[config.mk]
export PLATFORM = ihp-sg13g2
export DESIGN_NAME = fetch_unit
export DESIGN_NICKNAME = d
export VERILOG_FILES = /design/src/rtl/fetch_unit.sv
export SDC_FILE = /design/constraint.sdc
export NUM_CORES = 1
export LEC_CHECK = 0
export ABC_AREA = 0
export BUFFER_PORTS_ARGS = -buffer_cell sg13g2_buf_4
export CAP_MARGIN = 5
export CORE_MARGIN = 22
export CORE_UTILIZATION = 40
export CTS_BUF_LIST = sg13g2_buf_8
export CTS_CLUSTER_SIZE = 4
export DETAILED_ROUTE_END_ITERATION = 10
export MAX_ROUTING_LAYER = Metal4
export PLACE_DENSITY = 0.76
export SYNTH_ARGS = -nofsm -noshare
export SYNTH_HDL_FRONTEND = slang
export SYNTH_SLANG_ARGS = --single-unit
[constraint.sdc]
create_clock -name clk -period 3.76 [get_ports clk]
set_clock_uncertainty 0.05 [all_clocks]
set_input_delay 0.376 -clock clk [delete_from_list [all_inputs] [get_ports clk]]
set_output_delay 0.376 -clock clk [all_outputs]
set_load 0.01 [all_outputs]
[src/rtl/fetch_unit.sv]
// Instruction fetch stage: PC register, IF/ID pipeline register and redirect selection.
// Branch and jump redirects cost one bubble; flush_count tracks how many were taken.
module fetch_unit #(
    parameter logic [31:0] RESET_PC = 32'h0000_0000
) (
    input  logic        clk,
    input  logic        rst_n,
    input  logic        stall,
    input  logic        branch_taken,
    input  logic [31:0] branch_target,
    input  logic [1:0]  jump,
    input  logic        j_jump,
    input  logic [31:0] rs_data,
    input  logic [31:0] fwd_data,
    output logic [31:0] imem_addr,
    input  logic [31:0] imem_rdata,
    output logic [31:0] if_id_instr,
    output logic [31:0] if_id_pc4,
    output logic        if_id_valid,
    output logic [31:0] link_addr,
    output logic [15:0] flush_count
);

    typedef enum logic [0:0] {StBoot, StRun} state_e;

    localparam logic [31:0] ResetPcAligned = {RESET_PC[31:2], 2'b00};

    state_e      state_q, state_d;
    logic [31:0] pc_q, pc_d;
    logic [31:0] instr_q, instr_d;
    logic [31:0] pc4_q, pc4_d;
    logic        valid_q, valid_d;
    logic [15:0] fcnt_q, fcnt_d;

    logic [31:0] pc_plus4;
    logic        jump_req;
    logic        redirect;
    logic [31:0] target;

    assign pc_plus4 = pc_q + 32'd4;
    assign jump_req = valid_q && ((jump != 2'b00) || j_jump);
    assign redirect = branch_taken || jump_req;

    always_comb begin
        target = {pc4_q[31:28], instr_q[25:0], 2'b00};
        if (branch_taken) begin
            target = branch_target;
        end else if (jump == 2'b10) begin
            target = fwd_data;
        end else if (jump == 2'b01) begin
            target = rs_data;
        end
    end

    always_comb begin
        state_d = state_q;
        pc_d    = pc_q;
        instr_d = instr_q;
        pc4_d   = pc4_q;
        valid_d = valid_q;
        fcnt_d  = fcnt_q;
        unique case (state_q)
            StBoot: begin
                // Boot fetch always proceeds; decode has nothing live to redirect yet.
                state_d = StRun;
                pc_d    = {pc_plus4[31:2], 2'b00};
                instr_d = imem_rdata;
                pc4_d   = pc_plus4;
                valid_d = 1'b1;
            end
            StRun: begin
                if (!stall) begin
                    if (redirect) begin
                        pc_d    = {target[31:2], 2'b00};
                        instr_d = 32'h0;
                        valid_d = 1'b0;
                        if (fcnt_q != 16'hFFFF) begin
                            fcnt_d = fcnt_q + 16'd1;
                        end
                    end else begin
                        pc_d    = {pc_plus4[31:2], 2'b00};
                        instr_d = imem_rdata;
                        pc4_d   = pc_plus4;
                        valid_d = 1'b1;
                    end
                end
            end
            default: state_d = StBoot;
        endcase
    end

    always_ff @(posedge clk or negedge rst_n) begin
        if (!rst_n) begin
            state_q <= StBoot;
            pc_q    <= ResetPcAligned;
            instr_q <= 32'h0;
            pc4_q   <= 32'h0;
            valid_q <= 1'b0;
            fcnt_q  <= 16'h0;
        end else begin
            state_q <= state_d;
            pc_q    <= pc_d;
            instr_q <= instr_d;
            pc4_q   <= pc4_d;
            valid_q <= valid_d;
            fcnt_q  <= fcnt_d;
        end
    end

    assign imem_addr   = pc_q;
    assign if_id_instr = instr_q;
    assign if_id_pc4   = pc4_q;
    assign if_id_valid = valid_q;
    assign link_addr   = pc4_q;
    assign flush_count = fcnt_q;

endmodule

==> results of run 1 <==
[metrics by stage]
step,power (mW),std cells,worst slack (ns),util (%)
2_1_floorplan,2.306,830,2.276,-
3_3_place_gp,2.759,1080,1.629,52.67
3_5_place_dp,2.776,1080,1.599,52.67
4_1_cts,3.398,1099,1.852,54.02
5_1_grt,3.522,1099,1.668,54.02
6_report,3.368,1099,1.821,54.02
[cell type report]
cell class	instances	area share (%)
Multi-Input combinational cell	558	35.51
Sequential cell	110	32.66
Timing Repair Buffer	357	27.45
Clock buffer	17	2.430
Inverter	48	1.583
Tie cell	7	0.3079
Clock inverter	2	0.06598
[sequential cells by signal, summed over array words and instances (netlist names)]
register / flops
flush_count: 16
if_id_instr: 32
if_id_pc4: 30
if_id_valid: 1
imem_addr: 30
state_q: 1
[per-layer routing]
metal   vias to the layer above  GRT usage [%]
Metal5                        -              -
Metal4                        0        0.08258
Metal3                      165          15.42
Metal2                     3089          23.36
Metal1                     3445              -
[tightest hold or removal path, delay by kind of cell]
| kind | cells | cell delay [ns] |
|---|---|---|
| AOI/OAI and AO/OA | 1 | 0.04 |
| buffers and inverters | 1 | 0.06 |
| and+or+nand+nor | 1 | 0.03 |
[power by group through the flow]
stage	clock (mW)	combinational (mW)	sequential, mW
global route	0.675	0.860	1.99
floorplan	0	0.350	1.96
CTS	0.634	0.800	1.96
finish	0.618	0.788	1.96
detailed placement	0	0.797	1.98
global placement	0	0.785	1.97
[kinds of logic after synthesis]
kind of cell,synth area share [%]
muxes,6.868
other,0.1169
xor gates and xnor gates,3.975
AOI/OAI and AO/OA,15.35
and+or+nand+nor,20.98
DFF,43.40
buffers and inverters,9.308
[path summary, 6_finish.rpt]
kind                                                start                     endpoint  slack (ns)
worst max-delay path                              jump[1]     if_id_pc4[8]$_DFFE_PN0P_        1.82
worst min-delay path                       imem_rdata[16]  if_id_instr[16]$_DFFE_PN0P_        0.25
worst max register to register    if_id_valid$_DFFE_PN0P_     if_id_pc4[8]$_DFFE_PN0P_        1.98
worst min register to register  if_id_pc4[15]$_DFFE_PN0P_    if_id_pc4[15]$_DFFE_PN0P_        0.25
max in group asynchronous                           rst_n    imem_addr[20]$_DFFE_PN0P_        2.47
min in group asynchronous                           rst_n   if_id_instr[9]$_DFFE_PN0P_        0.31
[cells in the final DEF (no fill, tap or decap), types with 7 or more instances in the layout]
| cell | synthesis | layout |
|---|---|---|
| and4_1 | 12 | 12 |
| o21ai_1 | 97 | 97 |
| a21oi_1 | 60 | 60 |
| dfrbpq_1 | 110 | 110 |
| xor2_1 | 7 | 7 |
| buf_1 | 75 | 90 |
| nor4_1 | 8 | 8 |
| nor3_1 | 16 | 16 |
| nand2_1 | 60 | 60 |
| xnor2_1 | 27 | 27 |
| inv_1 | 48 | 50 |
| nor2_1 | 21 | 21 |
| a22oi_1 | 22 | 22 |
| nand2b_1 | 7 | 7 |
| nand3_1 | 63 | 63 |
| nand4_1 | 10 | 10 |
| buf_4 | 3 | 267 |
| mux2_1 | 47 | 47 |
| nor2b_1 | 52 | 52 |
| a221oi_1 | 15 | 15 |
| or3_1 | 7 | 7 |
| buf_8 | 3 | 17 |
==> run summary, run 1 <==
Status = complete, but fails checks
Failing checks = fanout limit
Routed Metal3 length = 16,110 um
Sequential share of the synthesized area = 43.40%
GRT Residual Overflow = 0
CTS sink count = 110
Post-CTS Setup Bufs = 0
Gr usage total = 13.18%
Max-cap violation count = 0
Layout net count = 1,234
Crit-path max FO = 8
Count leader, synth = dfrbpq_1
CTS resizes = 0
Sequential Power Share = 58.3%
Critical Path Most Common Cell = buf_1
Die Ht = 220.2 um
Die Width = 220.2 um
Yosys cell types = 35
Peak supply drop = 0.002918 V
CP cell instances = buf_4 -> nor4_1 -> o21ai_1 -> buf_1 -> buf_1 -> buf_1 -> buf_1 -> o21ai_1
CP endpoint kind = flip-flop
Gate power share = 23.4%
Levels on crit path = 8
Final Cycle Share = 51.56%
Tap Count = 0
Num CTS Buffers = 17
Cells after Synth = 825
Rows = 46
Setup TNS = 0 ns
Synth Register Bits = 110
DRT Pass-1 Iters = 4
Initial Util = 40.65%
PD cells = 204.1 nW/um2
Layout area overhead = 32.88%
Iter 0 DRT Violations = 422
Critical path class = in -> reg
N_diodes = 0
Clock share of power = 18.4%
Vias in the first global route = 6,731
I/O Pins = 280
Worst path top cell family by delay = buffers and inverters
Placed cell areas = 16,090 um2
Highest metal used = Metal4
Largest net degree at the start of global routing = 17
HP Class = in -> reg
Global-route wire length before repair = 50,990 um
Max Freq = 515.8 MHz
RSZ-0062 raised after global routing = false
Estimated wirelength of the detail-placed design = 28,790 um
Max-fanout violation count = 1
CTS clock-pin slew for the worst setup and hold paths = 0.04 ns
Drt total wl = 34,530 um
Crit path buffers/inverters = 5
Initial antenna violation count = 0
Hold WS = 0.2488 ns
Vias = 6,699
Max-slew violations = 0
Post-DRT Antenna Nets = 0
Largest area contributor in the netlist = dfrbpq_1
Design area = 16,500 um2
Worst Hold Depth = 3
Filler cells = 1,735
Clock latency on the worst-skew pair = 0.24 ns
WL Metal4 = 1102 um
Worst-case reg-to-reg path depth = 8
Internal power = 2.594 mW
DRC = 0
Routed wire per std cell = 31.42 um
Slowest cell on crit path = nor4_1
Multi-input gate area = 5859 um2
Core ar. = 30,550 um2
Clk root buf = buf_8
Warnings, synthesis = 1
Worst EP arrival = 1.99 ns
Top post-synthesis cells by count = 110 x dfrbpq_1, 97 x o21ai_1, 75 x buf_1
I/O Buffers = 267
Hold Fails Final Rpt = 0
Switching Fraction = 22.94%
Hold buffers post-CTS = 0
CP max stage delay = 0.40 ns
Sequential cell area = 5389 um2
Startpoint types = input pin
Synth top area cells = dfrbpq_1 43%, o21ai_1 7.1%, mux2_1 6.9%
Proportion of layout cells with a drive suffix above 1 = 26.57%
Switching power = 772.6 uW
Final setup vio count = 0
Share of the synthesized area in the top cell type = 43.40%
Slew margin rel. = 79.65%
Final min period = 1.939 ns
Mean area per synthesized cell = 15.05 um2
Leakage = 997.2 nW
GPL Wtd Cong = 0.7751
Critical Path RT = 3.81 ns
Ys flop type = dfrbpq_1
Worst Tran Pin Value = 0.5102 ns
H-tree depth = 4
Clock buffer depth = 2
Synthesized area = 12,420 um2
DIE AREA = 48,490 um2
Metal2 wire length = 17,310 um
CTS tree = built
Via-per-instance ratio = 6.096
Power figures use the tool's default switching activity.
==> inputs of run 2 (changes only) <==
--- a/config.mk
+++ b/config.mk
@@ -5,7 +5,7 @@
 export SDC_FILE = /design/constraint.sdc
 export NUM_CORES = 1
 export LEC_CHECK = 0
-export ABC_AREA = 0
+export ABC_AREA = 1
 export BUFFER_PORTS_ARGS = -buffer_cell sg13g2_buf_4
 export CAP_MARGIN = 5
 export CORE_MARGIN = 22
@@ -14,7 +14,7 @@
 export CTS_CLUSTER_SIZE = 4
 export DETAILED_ROUTE_END_ITERATION = 10
 export MAX_ROUTING_LAYER = Metal4
-export PLACE_DENSITY = 0.76
+export PLACE_DENSITY = 0.78
 export SYNTH_ARGS = -nofsm -noshare
 export SYNTH_HDL_FRONTEND = slang
 export SYNTH_SLANG_ARGS = --single-unit
==> constraint.sdc (replaced) <==
create_clock -name clk -period 1.9 [get_ports clk]
set_clock_uncertainty 0.05 [all_clocks]
set_input_delay 0.19 -clock clk [delete_from_list [all_inputs] [get_ports clk]]
set_output_delay 0.19 -clock clk [all_outputs]
set_load 0.01 [all_outputs]
==> run summary, run 2 <==
CP endpoint kind = flip-flop
H-tree depth = 4
Tap Count = 0
Num CTS Buffers = 17
Initial Util = 40.81%
Final Cycle Share = 109.3%
Startpoint types = flip-flop
Core ar. = 26,840 um2
Worst EP arrival = 2.15 ns
Post-DRT Antenna Nets = 0
Largest area contributor in the netlist = dfrbpq_1
Inst Count DP = 1,098
CTS sink count = 110
Failing checks = fanout limit, setup timing
Peak supply drop = 0.005563 V
Cells after Synth = 798
GR Layer Usage Metal2 = 25.13%
Worst Tran Pin Value = 0.2426 ns
DIE AREA = 43,880 um2
Drt total wl = 31,800 um
Ys flop type = dfrbpq_1
Vias = 6,118
Synthesized area = 10,950 um2
Slew margin rel. = 90.33%
Die Ht = 209.5 um
Worst Setup Slack, final = -0.1766 ns
Largest net degree at the start of global routing = 17
Hold Fails Final Rpt = 0
Warnings, synthesis = 1
CTS clock-pin slew for the worst setup and hold paths = 0.03 ns
I/O Buffers = 267
Metal4 global-route usage = 0.02007%
Mean area per synthesized cell = 13.72 um2
Final min period = 2.077 ns
Initial antenna violation count = 0
Routed wire per std cell = 27.65 um
Metal3 Usage GRT = 14.69%
Max reg flops = 32
Die Width = 209.5 um
Vias in the first global route = 6,237
Iter 0 DRT Violations = 372
Yosys cell types = 26
PD cells = 417.7 nW/um2
Max-slew violations = 0
HP Class = in -> reg
Leakage = 807.2 nW
Worst path top cell family by delay = simple AND/OR/NAND/NOR gates
Rows = 43
RSZ-0062 raised after global routing = true
Sequential share of the synthesized area = 49.21%
Crit-path max FO = 4
Critical path class = reg -> reg
Tot Pwr = 6.615 mW
Crit path buffers/inverters = 2
Commonest non-fill, non-tap cell in the layout = buf_4
Layout net count = 1,272
Clock latency on the worst-skew pair = 0.24 ns
DRT Pass-1 Iters = 4
Max Freq = 481.6 MHz
Count leader, synth = nand2_1
Global-route wire length before repair = 46,870 um
Proportion of layout cells with a drive suffix above 1 = 29.22%
Max-fanout violation count = 1
GPL Wtd Cong = 0.7402
Share of the synthesized area in the top cell type = 49.21%
Critical Path RT = 1.97 ns
N_diodes = 0
DRC = 0
Estimated wirelength of the detail-placed design = 27,330 um
Final setup vio count = 18
Commonest cells after routing, fill and taps aside = 270 x buf_4, 128 x nand2_1, 113 x inv_1, 112 x buf_1, 107 x dfrbpq_1
Gr usage total = 13.40%
Max-cap violation count = 0
Clk root buf = buf_8
Via-per-instance ratio = 5.320
CP max stage delay = 0.19 ns
Synth top area cells = dfrbpq_1 49%, nand2_1 9.4%, nand3_1 8.8%
GRT Residual Overflow = 0
Hold buffers post-CTS = 0
Slowest cell on crit path = dfrbpq_2
Top post-synthesis cells by count = 142 x nand2_1, 110 x dfrbpq_1, 106 x nand3_1
Critical Path Most Common Cell = nor3_2
Clock buffer depth = 2
Busiest layer in global routing = Metal2
Non-Filler Instances = 1,150
WL Metal4 = 1162 um
CP cell instances = nand2_2 -> nor3_2 -> nand4_1 -> buf_4 -> nor3_2 -> nand4_1 -> nor3_2 -> nand4_1 -> nor3_2 -> nand4_1 -> buf_4 -> nor3_2 -> nand2_1 -> nand2_1 -> nand3_1 -> nand2_1
Routed Metal3 length = 13,490 um
Status = complete, but fails checks
CTS tree = built
Filler cells = 1,466
Pre-CTS setup slack = -0.1320 ns
I/O Pins = 280
Synth Register Bits = 110
Setup TNS = -2.222 ns
Layout area overhead = 44.62%
Metal2 wire length = 17,150 um
==> run 2: logic make-up (layout without fill, tap and decap cells) <==
group | count (synthesis) | count (layout) | synth area share, %
compound gates | 121 | 121 | 10.09
xor+xnor | 12 | 12 | 1.590
other cells | 2 | 7 | 0.1325
buf+inv | 179 | 526 | 10.37
flops | 110 | 110 | 49.21
simple gates | 374 | 374 | 28.61
==> run 2: worst paths after layout <==
kind                                                  from                     endpoint  slack [ns]  cells past startpoint
worst min register to register  flush_count[4]$_DFFE_PN0P_   flush_count[4]$_DFFE_PN0P_        0.24                      1
worst min-delay path                        imem_rdata[29]  if_id_instr[29]$_DFFE_PN0P_        0.07                      3
worst max-delay path              imem_addr[3]$_DFFE_PN0P_    if_id_pc4[31]$_DFFE_PN0P_       -0.18                     16
min in group asynchronous                            rst_n     imem_addr[2]$_DFFE_PN0P_        0.28                      2
max in group asynchronous                            rst_n   flush_count[4]$_DFFE_PN0P_        1.10                      4
worst max register to register    imem_addr[3]$_DFFE_PN0P_    if_id_pc4[31]$_DFFE_PN0P_       -0.18                     16
==> run 2: area by class of cell <==
| cell class | instances | area, um2 | share of cell area, % |
|---|---|---|---|
| Clock buffer | 17 | 401.0 | 2.532 |
| Clock inverter | 15 | 81.65 | 0.5155 |
| Tie cell | 7 | 50.80 | 0.3208 |
| Multi-Input combinational cell | 507 | 4511 | 28.48 |
| Timing Repair Buffer | 388 | 4801 | 30.31 |
| Inverter | 106 | 598.8 | 3.781 |
| Sequential cell | 110 | 5394 | 34.06 |
==> run 2: per-layer routing <==
layer | vias to the layer above | share of wire (%)
Metal5 | - | 0
Metal4 | 0 | 3.7
Metal3 | 149 | 42
Metal2 | 2685 | 54
Metal1 | 3284 | -
==> run 2: what timing repair did <==
action / 4_1_cts / 5_1_grt
pin swaps: 1 / 4
setup buffers: 24 / 8
endpoints found under the hold margin: 0 / 0
gates resized for setup: 15 / 23
setup endpoints to repair: 23 / 51
==> run 2: through the flow <==
stage | util [%] | instance area [um2] | hold slack (ns)
6_report | 59.01 | 15840 | 0.06904
4_1_cts | 58.84 | 15790 | 0.04128
5_1_grt | 59.01 | 15840 | 0.01919
3_3_place_gp | 56.23 | 15090 | 0.2326
2_1_floorplan | - | 11000 | 0.2370
3_5_place_dp | 56.23 | 15090 | 0.2378
==> run 2: power breakdown <==
| group | switching [mW] | internal, mW |
|---|---|---|
| clock | 0.580 | 0.677 |
| sequential | 0.217 | 3.60 |
| combinational | 0.692 | 0.846 |
| total | 1.49 | 5.13 |
==> run 2: worst reg2reg max path, stage by stage (launching register included) <==
cell and delay [ns]:
dfrbpq_2 0.19, nand2_2 0.06, nor3_2 0.10, nand4_1 0.13, buf_4 0.12, nor3_2 0.09, nand4_1 0.15, nor3_2 0.10
nand4_1 0.17, nor3_2 0.13, nand4_1 0.12, buf_4 0.11, nor3_2 0.13, nand2_1 0.11, nand2_1 0.06, nand3_1 0.09
nand2_1 0.05
==> inputs of run 3 (changes only) <==
--- a/config.mk
+++ b/config.mk
@@ -8,13 +8,14 @@
 export ABC_AREA = 1
 export BUFFER_PORTS_ARGS = -buffer_cell sg13g2_buf_4
 export CAP_MARGIN = 5
-export CORE_MARGIN = 22
+export CORE_MARGIN = 20
 export CORE_UTILIZATION = 40
 export CTS_BUF_LIST = sg13g2_buf_8
 export CTS_CLUSTER_SIZE = 4
 export DETAILED_ROUTE_END_ITERATION = 10
 export MAX_ROUTING_LAYER = Metal4
 export PLACE_DENSITY = 0.78
+export RECOVER_POWER = 25
 export SYNTH_ARGS = -nofsm -noshare
 export SYNTH_HDL_FRONTEND = slang
 export SYNTH_SLANG_ARGS = --single-unit
==> run summary, run 3 (same netlist as run 2, synthesis figures left out) <==
Worst Setup Slack, final = -0.1615 ns
H-tree depth = 4
CP endpoint kind = flip-flop
Inst Count DP = 1,097
Routed Metal3 length = 13,630 um
Post-DRT Antenna Nets = 0
Drt total wl = 31,320 um
Critical Path RT = 1.97 ns
Hold EP = if_id_instr[0]$_DFFE_PN0P_
Rows = 43
RSZ-0062 raised after global routing = true
Placed cell areas = 15,060 um2
Filler cells = 1,450
DRT Pass-1 Iters = 4
Max-fanout violation count = 1
DRC = 0
Clock latency on the worst-skew pair = 0.24 ns
PD cells = 420.7 nW/um2
GPL Wtd Cong = 0.7400
Die Width = 205.5 um
Proportion of layout cells with a drive suffix above 1 = 28.58%
Leakage = 815.6 nW
Via-per-instance ratio = 5.385
Initial Util = 40.81%
Critical path class = reg -> reg
R2R setup slack = -0.16 ns
Metal2 wire length = 16,630 um
Slew margin rel. = 88.27%
CTS sink count = 110
Non-Filler Instances = 1,144
WL Metal4 = 1061 um
Estimated wirelength of the detail-placed design = 26,450 um
Crit path launch = imem_addr[5]$_DFFE_PN0P_
Failing checks = fanout limit, setup timing
Largest net degree at the start of global routing = 17
Layout area overhead = 43.66%
Max-cap violation count = 0
Crit-path max FO = 4
Commonest non-fill, non-tap cell in the layout = buf_4
Sequential cell area = 5394 um2
I/O Pins = 280
Design area = 15,730 um2
Gr usage total = 13.76%
Status = complete, but fails checks
Final core utilization = 58.62%
Worst r2r src = imem_addr[5]$_DFFE_PN0P_
Vias in the first global route = 6,329
RR Endpoint = imem_addr[31]$_DFFE_PN0P_
CTS tree = built
Setup TNS = -1.575 ns
Tot Pwr = 6.619 mW
Hold Fails Final Rpt = 0
Pre-CTS setup slack = -0.1038 ns
N_diodes = 0
Die Ht = 205.5 um
Clock buffer depth = 2
Max reg flops = 32
I/O Buffers = 267
Global-route wire length before repair = 45,890 um
Layout net count = 1,266
Iter 0 DRT Violations = 396
Final Cycle Share = 108.5%
GRT Residual Overflow = 0
Worst Hold Launch = imem_rdata[0]
CTS clock-pin slew for the worst setup and hold paths = 0.03 ns
Clk root buf = buf_8
Startpoint types = flip-flop
Max Freq = 485.1 MHz
Hold buffers post-CTS = 0
Final min period = 2.062 ns
HP Class = in -> reg
Worst-case reg-to-reg path depth = 16
Multi-input gate area = 4478 um2
Initial antenna violation count = 0
Worst EP arrival = 2.13 ns
Peak supply drop = 0.01698 V
Hold WS = 0.06493 ns
Commonest cells after routing, fill and taps aside = 267 x buf_4, 132 x nand2_1, 114 x inv_1, 107 x dfrbpq_1
Worst Tran Pin Value = 0.2941 ns
DIE AREA = 42,220 um2
Worst Hold Depth = 3
Vias = 6,160
Final setup vio count = 17
Tap Count = 0
Num CTS Buffers = 17
Max-slew violations = 0
Core ar. = 26,840 um2
Routed wire per std cell = 27.38 um
-- run 3: cell count changes in the layout (fill, tap and decap cells not counted), moves of 2 or more --
cell / change
nand2_2: -4
buf_1: -6
a21oi_2: -2
buf_2: +4
nand2_1: +4
nor2_2: -2
nor2_1: +2
a21oi_1: +2
buf_4: -3
inv_2: -2
-- run 3: worst max path at each step --
stage / endpoint / slack (ns) / cells after the start
floorplan: if_id_pc4[29]$_DFFE_PN0P_ / -0.19 / 14
global placement: imem_addr[30]$_DFFE_PN0P_ / -0.03 / 16
detailed placement: if_id_pc4[30]$_DFFE_PN0P_ / -0.10 / 16
CTS: imem_addr[31]$_DFFE_PN0P_ / -0.09 / 16
global route: imem_addr[31]$_DFFE_PN0P_ / -0.36 / 16
finish: imem_addr[31]$_DFFE_PN0P_ / -0.16 / 16
-- run 3: where the power goes --
part / internal (mW) / total (mW) / switching, mW
clock: 0.677 / 1.27 / 0.588
sequential: 3.60 / 3.82 / 0.218
combinational: 0.841 / 1.53 / 0.690
total: 5.12 / 6.62 / 1.50
-- run 3: worst max-delay path, stage by stage, from the launching register on --
cell,delay [ns]
dfrbpq_1,0.19
inv_2,0.04
nor3_2,0.10
nand4_1,0.11
buf_2,0.12
nor3_2,0.08
nand4_1,0.14
nor3_2,0.11
nand4_1,0.15
nor3_2,0.12
nand4_1,0.11
buf_2,0.12
nor3_2,0.15
nand2_1,0.11
nand2_1,0.05
nand3_1,0.10
nand2_1,0.06
-- run 3: what timing repair did --
item                       in CTS  in global routing
setup endpoints to repair       8                 42
hold endpoints to repair        0                  0
pin swaps                       1                  5
resized for setup               7                 21
setup buffers                  16                 10
-- run 3: cell type report --
| type | count | area share, % |
|---|---|---|
| inverter | 106 | 3.817 |
| timing repair buffer | 382 | 30.04 |
| clock buffer | 17 | 2.549 |
| sequential | 110 | 34.29 |
| clock inverter | 15 | 0.5190 |
| tie | 7 | 0.3229 |
| multi-input combinational | 507 | 28.46 |
-- run 3: routing by layer --
layer | track usage [%] | share of wire (%)
Metal2 | 25.19 | 53
Metal3 | 15.45 | 44
Metal4 | 0.1172 | 3.4
Metal5 | - | 0
